--- config.mk ---
export PLATFORM = asap7
export DESIGN_NAME = fetch_sequencer
export DESIGN_NICKNAME = d
export VERILOG_FILES = /design/src/rtl/fetch_sequencer.sv
export SDC_FILE = /design/constraint.sdc
export NUM_CORES = 1
export LEC_CHECK = 0
export BUFFER_PORTS_ARGS = -buffer_cell BUFx2_ASAP7_75t_R
export CAP_MARGIN = 25
export CORE_ASPECT_RATIO = 0.75
export CORE_MARGIN = 1
export CORE_UTILIZATION = 40
export CORNER = TC
export DETAILED_ROUTE_END_ITERATION = 10
export GPL_ROUTABILITY_DRIVEN = 0
export GPL_TIMING_DRIVEN = 0
export PLACE_DENSITY = 0.62
export SLEW_MARGIN = 30
export SYNTH_ARGS = -nofsm -noshare
export SYNTH_HDL_FRONTEND = slang
export SYNTH_SLANG_ARGS = --single-unit
export TNS_END_PERCENT = 5
--- constraint.sdc ---
# times in ps, capacitances in fF
create_clock -name clk_i -period 1470 [get_ports clk_i]
set_input_delay 294 -clock clk_i [delete_from_list [all_inputs] [get_ports clk_i]]
set_output_delay 294 -clock clk_i [all_outputs]
set_load 2 [all_outputs]
--- src/rtl/fetch_sequencer.sv ---
// Y86-64 fetch sequencer: owns PC, streams aligned instruction words
// into a 24-byte queue and presents an 80-bit window to the fetch stage.
module fetch_sequencer #(
    parameter logic [63:0] RESET_PC = 64'h0
) (
    input  logic        clk_i,
    input  logic        rst_i,
    output logic        imem_req_o,
    output logic [63:0] imem_addr_o,
    input  logic        imem_rvalid_i,
    input  logic [63:0] imem_rdata_i,
    input  logic        imem_err_i,
    input  logic        redirect_i,
    input  logic [63:0] redirect_pc_i,
    output logic        inst_valid_o,
    input  logic        inst_ready_i,
    output logic [63:0] pc_o,
    output logic [79:0] instruction_o,
    output logic [2:0]  stat_o
);

    typedef enum logic [1:0] {S_RUN, S_HLT, S_ADR, S_INS} state_e;

    state_e       state_q, state_d;
    logic [63:0]  pc_q, pc_d;
    logic [63:0]  fa_q, fa_d;
    logic [2:0]   skip_q, skip_d;
    logic [4:0]   count_q, count_d;
    logic [191:0] queue_q, queue_d;
    logic         out_q, out_d;
    logic         disc_q, disc_d;
    logic         err_q, err_d;

    logic         run;
    logic [3:0]   icode;
    logic [3:0]   head_len;
    logic         xfer;
    logic [3:0]   consumed;
    logic         resp;
    logic         append;
    logic [3:0]   app_n;
    logic [4:0]   base;
    logic [63:0]  word_sh;
    logic [191:0] shifted;
    logic [191:0] app_vec;

    function automatic logic [3:0] inst_len(input logic [3:0] ic);
        logic [3:0] l;
        case (ic)
            4'h2, 4'h6, 4'hA, 4'hB: l = 4'd2;
            4'h7, 4'h8:             l = 4'd9;
            4'h3, 4'h4, 4'h5:       l = 4'd10;
            default:                l = 4'd1;
        endcase
        return l;
    endfunction

    // Bytes past count are kept zero, so an empty queue decodes as icode 0.
    assign icode    = queue_q[7:4];
    assign head_len = inst_len(icode);
    assign run      = (state_q == S_RUN);

    assign inst_valid_o  = run && (count_q >= 5'(head_len)) && !redirect_i;
    assign imem_req_o    = run && !out_q && (count_q <= 5'd16)
                           && !redirect_i && !err_q;
    assign imem_addr_o   = fa_q;
    assign pc_o          = pc_q;
    assign instruction_o = queue_q[79:0];

    assign xfer     = inst_valid_o && inst_ready_i;
    assign consumed = xfer ? head_len : 4'd0;
    assign resp     = imem_rvalid_i && out_q;
    assign append   = resp && !disc_q && !imem_err_i;
    assign app_n    = append ? (4'd8 - {1'b0, skip_q}) : 4'd0;
    assign base     = count_q - 5'(consumed);
    assign word_sh  = imem_rdata_i >> {skip_q, 3'b000};
    assign shifted  = queue_q >> {consumed, 3'b000};
    assign app_vec  = {128'b0, word_sh} << {base, 3'b000};

    always_comb begin
        state_d = state_q;
        pc_d    = pc_q;
        fa_d    = fa_q;
        skip_d  = skip_q;
        count_d = count_q;
        queue_d = queue_q;
        out_d   = out_q;
        disc_d  = disc_q;
        err_d   = err_q;
        if (redirect_i) begin
            state_d = S_RUN;
            pc_d    = redirect_pc_i;
            fa_d    = {redirect_pc_i[63:3], 3'b000};
            skip_d  = redirect_pc_i[2:0];
            count_d = 5'd0;
            queue_d = '0;
            err_d   = 1'b0;
            // An in-flight response still has to drain before refetching.
            disc_d  = out_q && !imem_rvalid_i;
            out_d   = out_q && !imem_rvalid_i;
        end else begin
            if (resp) begin
                out_d = 1'b0;
                if (disc_q)
                    disc_d = 1'b0;
                else if (imem_err_i)
                    err_d = 1'b1;
                else
                    skip_d = 3'd0;
            end
            queue_d = shifted | (append ? app_vec : '0);
            count_d = base + 5'(app_n);
            if (xfer)
                pc_d = pc_q + 64'(head_len);
            if (imem_req_o) begin
                out_d = 1'b1;
                fa_d  = fa_q + 64'd8;
            end
            unique case (state_q)
                S_RUN: begin
                    if (xfer && icode == 4'h0)
                        state_d = S_HLT;
                    else if (xfer && icode >= 4'hC)
                        state_d = S_INS;
                    else if (err_q && count_q < 5'(head_len))
                        state_d = S_ADR;
                end
                S_HLT, S_ADR, S_INS: state_d = state_q;
            endcase
        end
    end

    always_comb begin
        stat_o = 3'd1;
        unique case (state_q)
            S_RUN: stat_o = 3'd1;
            S_HLT: stat_o = 3'd2;
            S_ADR: stat_o = 3'd3;
            S_INS: stat_o = 3'd4;
        endcase
    end

    always_ff @(posedge clk_i or posedge rst_i) begin
        if (rst_i) begin
            state_q <= S_RUN;
            pc_q    <= RESET_PC;
            fa_q    <= {RESET_PC[63:3], 3'b000};
            skip_q  <= RESET_PC[2:0];
            count_q <= 5'd0;
            queue_q <= '0;
            out_q   <= 1'b0;
            disc_q  <= 1'b0;
            err_q   <= 1'b0;
        end else begin
            state_q <= state_d;
            pc_q    <= pc_d;
            fa_q    <= fa_d;
            skip_q  <= skip_d;
            count_q <= count_d;
            queue_q <= queue_d;
            out_q   <= out_d;
            disc_q  <= disc_d;
            err_q   <= err_d;
        end
    end

endmodule

Yosys cells after proc, flatten, opt, wreduce, memory -nomap -nowiden:

Memories as Yosys holds them, arrays and structs flattened.
Index checks and enable logic that the tools add are counted.

* ROM bits: 48
* output and inout port bits: 213
* bits in registers: 333
* input port bits: 134
* memories: 1

* reduce and logical (&&, ||, !) cells: 31
* $lt $le $gt $ge: 4
* shift operators: 3
* multiplexer cells: 27
* add/subtract/negate cells: 5
* equal/unequal tests: 7
* bitwise gates (word level): 1

Memories
* (no name shown): depth 16, width 3, rd ports 1, clocked after Yosys merged registers in 0, wr ports 0, line 49 `case (ic)`

Operators by type and width (count)
* 192-bit two-way mux: 2
* 64-bit two-way mux: 4
* 192-bit bitwise OR: 1
* 64-bit by 8-bit left shift with 192-bit output: 1
* 192-bit by 7-bit >> shifter with 192-bit output: 1
* 64-bit by 4-bit adder with 64-bit output: 1
* 64-bit by 4-bit adder with 64-bit output, second input constant: 1
* 64-bit by 6-bit >> shifter with 64-bit output: 1
* 1-bit logical AND: 14
* 3-bit two-way mux: 4
* 3-bit one-hot mux with 4 select lines: 1
* 2-bit two-way mux: 5
* 1-bit two-way mux: 8
* 4-bit two-way mux: 2
* 2-bit nonzero test: 4
* 1-bit zero test: 6
* 3-bit AND reduction: 2
* 5-bit by 4-bit adder with 5-bit output: 1
* 5-bit by 4-bit greater-or-equal comparator with 1-bit output: 1
* 5-bit <= comparator, second input constant: 1
* 5-bit by 4-bit less-than comparator with 1-bit output: 1
* 5-bit two-way mux: 1
* 5-bit by 2-bit inequality test with 1-bit output, second input constant: 1
* 5-bit by 4-bit subtractor with 5-bit output: 1
* 11 further kinds: 13

Depth between registers and ports, before layout:

An unclocked memory read counts as a cell.

* depth after elaboration: 11
* gate-level depth with buffers: 21
* gate-level depth less buffers: 15

Worst setup path before layout:

No wires, ideal clock.

* kind: input port to flip-flop
* start point: in redirect_i
* end point: reg queue_q[112]
* arrival time: 878.9 ps
* stages: 18
* buffers on the path: 8
* setup slack: 562.6 ps
* data required time: 1441.5 ps
* cell sequence: BUFx2 > INVx1 > AND4x1 > OA31x2 > AND2x2 > INVx1 > BUFx2 > BUFx2 > BUFx2 > FAx1 > BUFx2 > OR2x2 > BUFx2 > OR3x1 > BUFx2 > BUFx2 > OR3x1 > AOI21x1

* longest elaborated chain between the ends: 9
* elaborated cells between the ends (all ways): 10
* those cells by class: add/sub (1); shift (2); mux (3); bitwise (1); reduce/logical (3)

RTL lines
* start: declaration: line 13 `input logic redirect_i,`
* 1-bit zero test: line 63 `assign inst_valid_o = run && (count_q >= 5'(head_len)) && !redirect_i;`
* 1-bit logical AND: line 63
* 1-bit logical AND: line 70 `assign xfer = inst_valid_o && inst_ready_i;`
* 4-bit two-way mux: line 71 `assign consumed = xfer ? head_len : 4'd0;`
* 5-bit by 4-bit subtractor with 5-bit output: line 75 `assign base = count_q - 5'(consumed);`
* 64-bit by 8-bit left shift with 192-bit output: line 78 `assign app_vec = {128'b0, word_sh} << {base, 3'b000};`
* 192-bit two-way mux: line 111 `queue_d = shifted | (append ? app_vec : '0);`
* 192-bit bitwise OR: line 111
* 192-bit two-way mux *: line 90 `if (redirect_i) begin`
* named net queue_d[112]: line 29 `logic [191:0] queue_q, queue_d;`
* end signal: assignment: line 160 `queue_q <= queue_d;`
* end: declaration: line 29

The timed path passes the listed nets; every way through them passes the cells marked *.
A chain may end at the register's enable or synchronous reset.

Worst setup path in the final report:

* start point: in redirect_i
* end point: reg queue_q[115]

The elaborated chain is that of the path after synthesis.

==> metrics.yaml <==
seq_area_um2: 125
antennaDiodeCount: 0
hp-start: "pc_o[40]"
cp.arrival_ps: 1117
syn_area_um2: 446
postCtsSetupBuffers: 0
crit_path_end_kind: "register"
vias_per_cell: 9.59
layout_common_cells: "BUFx2 (758), AO21x1 (451), INVx1 (360)"
slew_headroom: 0.642
ant_nets: 0
cap_violations: 0
netlist_instances: 3775
p_per_area_mw_per_mm2: 4290
num_vias: 45600
outcome: "complete, no violations"
fmax_mhz: 958
drt-wirelength-per-cell_um: 4.36
period_needed_ps: 1044
dp_hpwl_um: 16400
critPathKind: "in2reg"
die_x_um: 40.5
hold_path_class: "reg2reg"
drt_iter0_markers: 1613
cts_resized: 0
skew_ps: 11.2
syn_area_per_cell_um2: 0.118
cts_hold_buf: 0
ys_types: 45
dominantRegCellSynth: "DFFASRHQNx1"
ir_worst_vdd_uv: 1530
utilization: 0.458
setup_violations: 0
finalCritPeriodShare: 0.710
grt_pass1_vias: 35500
clk_path_buf_depth: 3
cts_sinks: 330
grt_max_degree: 40
ys_async_sr_fraction: 1.00
multi_input_area_um2: 274
die-area_mm2: 0.00125
ys_seq_area_frac: 0.281
die_height_um: 30.9
path_clk_slew_ps: 17
leakagePower_uw: 0.431
io_pins: 347
hold_violations: 0
rsz0062_at_grt: "no"
drive_gt1_frac: 0.381
final_common_cell: "BUFx2"
io_buffers: 338
ys_seq_elements: 330
cts_made_buffers: 21
coreArea_mm2: 0.00110
required_ps: 1542
critPathMaxFanout: 10
cp-startpoint: "redirect_i"
tightest_slew_ps: 115
yosysWarnings: 1
drc: 0
busiest_layer: "M2"
grt_usage: 0.188
cts_root_buffer: "BUFx8"
syn_to_final_growth_pct: 13.3
grt_util_m4: 0.150
finalWirelength_um: 20700
clk_latency_ps: 101
timing.rr.start: "queue_q[6]"
total_power_uw: 2160
startpoint_type: "input pin"
initial_core_util: 0.404
rows: 106
h-tree-depth: 1
grt_pass1_wl_um: 27200
grt_util_m2: 0.425
layout.nets: 4613
num-fill-cells: 6193
cts_tree: "done"
drtPass1Iterations: 5
slew_violations: 0
m3_usage: 0.314
gr-total-overflow: 0
## layout make-up
class / count / share of cell area
Sequential cell: 330 / 0.248
Buffer: 419 / 0.0606
Multi-Input combinational cell: 2663 / 0.543
Clock inverter: 5 / 0.00144
Clock buffer: 33 / 0.0161
Timing Repair Buffer: 347 / 0.0555
Tap cell: 266 / 0.0154
Tie cell: 333 / 0.0289
Inverter: 361 / 0.0314
## metrics by stage
stage	setup WS, ps	instance area (um^2)	TNS [ps]	instances	hold WS, ps
finish	426	505	0	4757	63.9
global placement	-99.9	492	-14717	4710	63.5
detailed placement	375	496	0	4719	64.4
CTS	480	505	0	4757	63.9
global route	438	505	0	4757	66.6
floorplan	260	460	0	4106	60.4
## Yosys cell counts (15+ instances only)
| cell type | number | area [um^2] |
|---|---|---|
| AND2x2 | 314 | 27.5 |
| AND3x1 | 134 | 11.7 |
| AND4x1 | 30 | 3.06 |
| AO21x1 | 451 | 39.5 |
| AO221x1 | 78 | 11.4 |
| AO22x1 | 30 | 3.94 |
| AO32x1 | 107 | 12.5 |
| AOI211x1 | 32 | 5.60 |
| AOI21x1 | 109 | 12.7 |
| BUFx2 | 417 | 30.4 |
| DFFASRHQNx1 | 330 | 125 |
| INVx1 | 361 | 15.8 |
| NAND2x1 | 272 | 23.8 |
| NOR2x1 | 160 | 14.0 |
| OA211x2 | 191 | 22.3 |
| OA21x2 | 160 | 16.3 |
| OA222x2 | 32 | 5.60 |
| OA22x2 | 16 | 2.33 |
| OA31x2 | 17 | 3.72 |
| OA33x2 | 16 | 2.33 |
| OAI21x1 | 66 | 7.70 |
| OAI22x1 | 38 | 5.54 |
| OR2x2 | 128 | 11.2 |
| OR3x1 | 166 | 14.5 |
| OR4x1 | 46 | 4.69 |
| XNOR2x2 | 15 | 2.41 |
## worst paths after layout
check / to / slack, ps / cells past startpoint
hold reg to reg: pc_o[40] / 64 / 1
min in group asynchronous: queue_q[20] / 200 / 2
setup / recovery: queue_q[115] / 426 / 18
setup reg to reg: pc_o[60] / 514 / 18
max in group asynchronous: imem_addr_o[13] / 1002 / 7
hold / removal: pc_o[40] / 64 / 1
## power by group
group | internal (uW) | switching (uW)
sequential | 287 | 68.2
clock | 117 | 108
combinational | 588 | 996
## cell families after synthesis
kind of cell	share of synthesized area
compound gates	0.353
simple gates	0.254
buf+inv	0.104
flops	0.281
xor+xnor	0.00615
fa+ha+maj	0.00137
other cells	0.000196
## layer usage
metal,part of all wire,wire length [um]
M7,0.00077,16
M6,0.016,336
M5,0.032,663
M4,0.24,4960
M3,0.40,8240
M2,0.31,6520
## state kept, by name, summed over array words and instances (netlist names), 2 cells and up
| register | cells |
|---|---|
| skip_q | 3 |
| count_q | 5 |
| imem_addr_o | 61 |
| state_q | 2 |
| queue_q | 192 |
| pc_o | 64 |
## critical path, stage by stage
cell and delay [ps]:
BUFx2 33, INVx1 49, AND4x1 48, OA31x2 53, AND2x2 48, INVx1 22, BUFx2 46, BUFx2 60
BUFx2 60, FAx1 43, NOR2x1 54, OR2x2 40, BUFx2 35, OR3x1 48, BUFx2 45, BUFx2 51
OR3x1 41, AOI21x1 16
No activity file was read; power rests on OpenSTA's default activity.
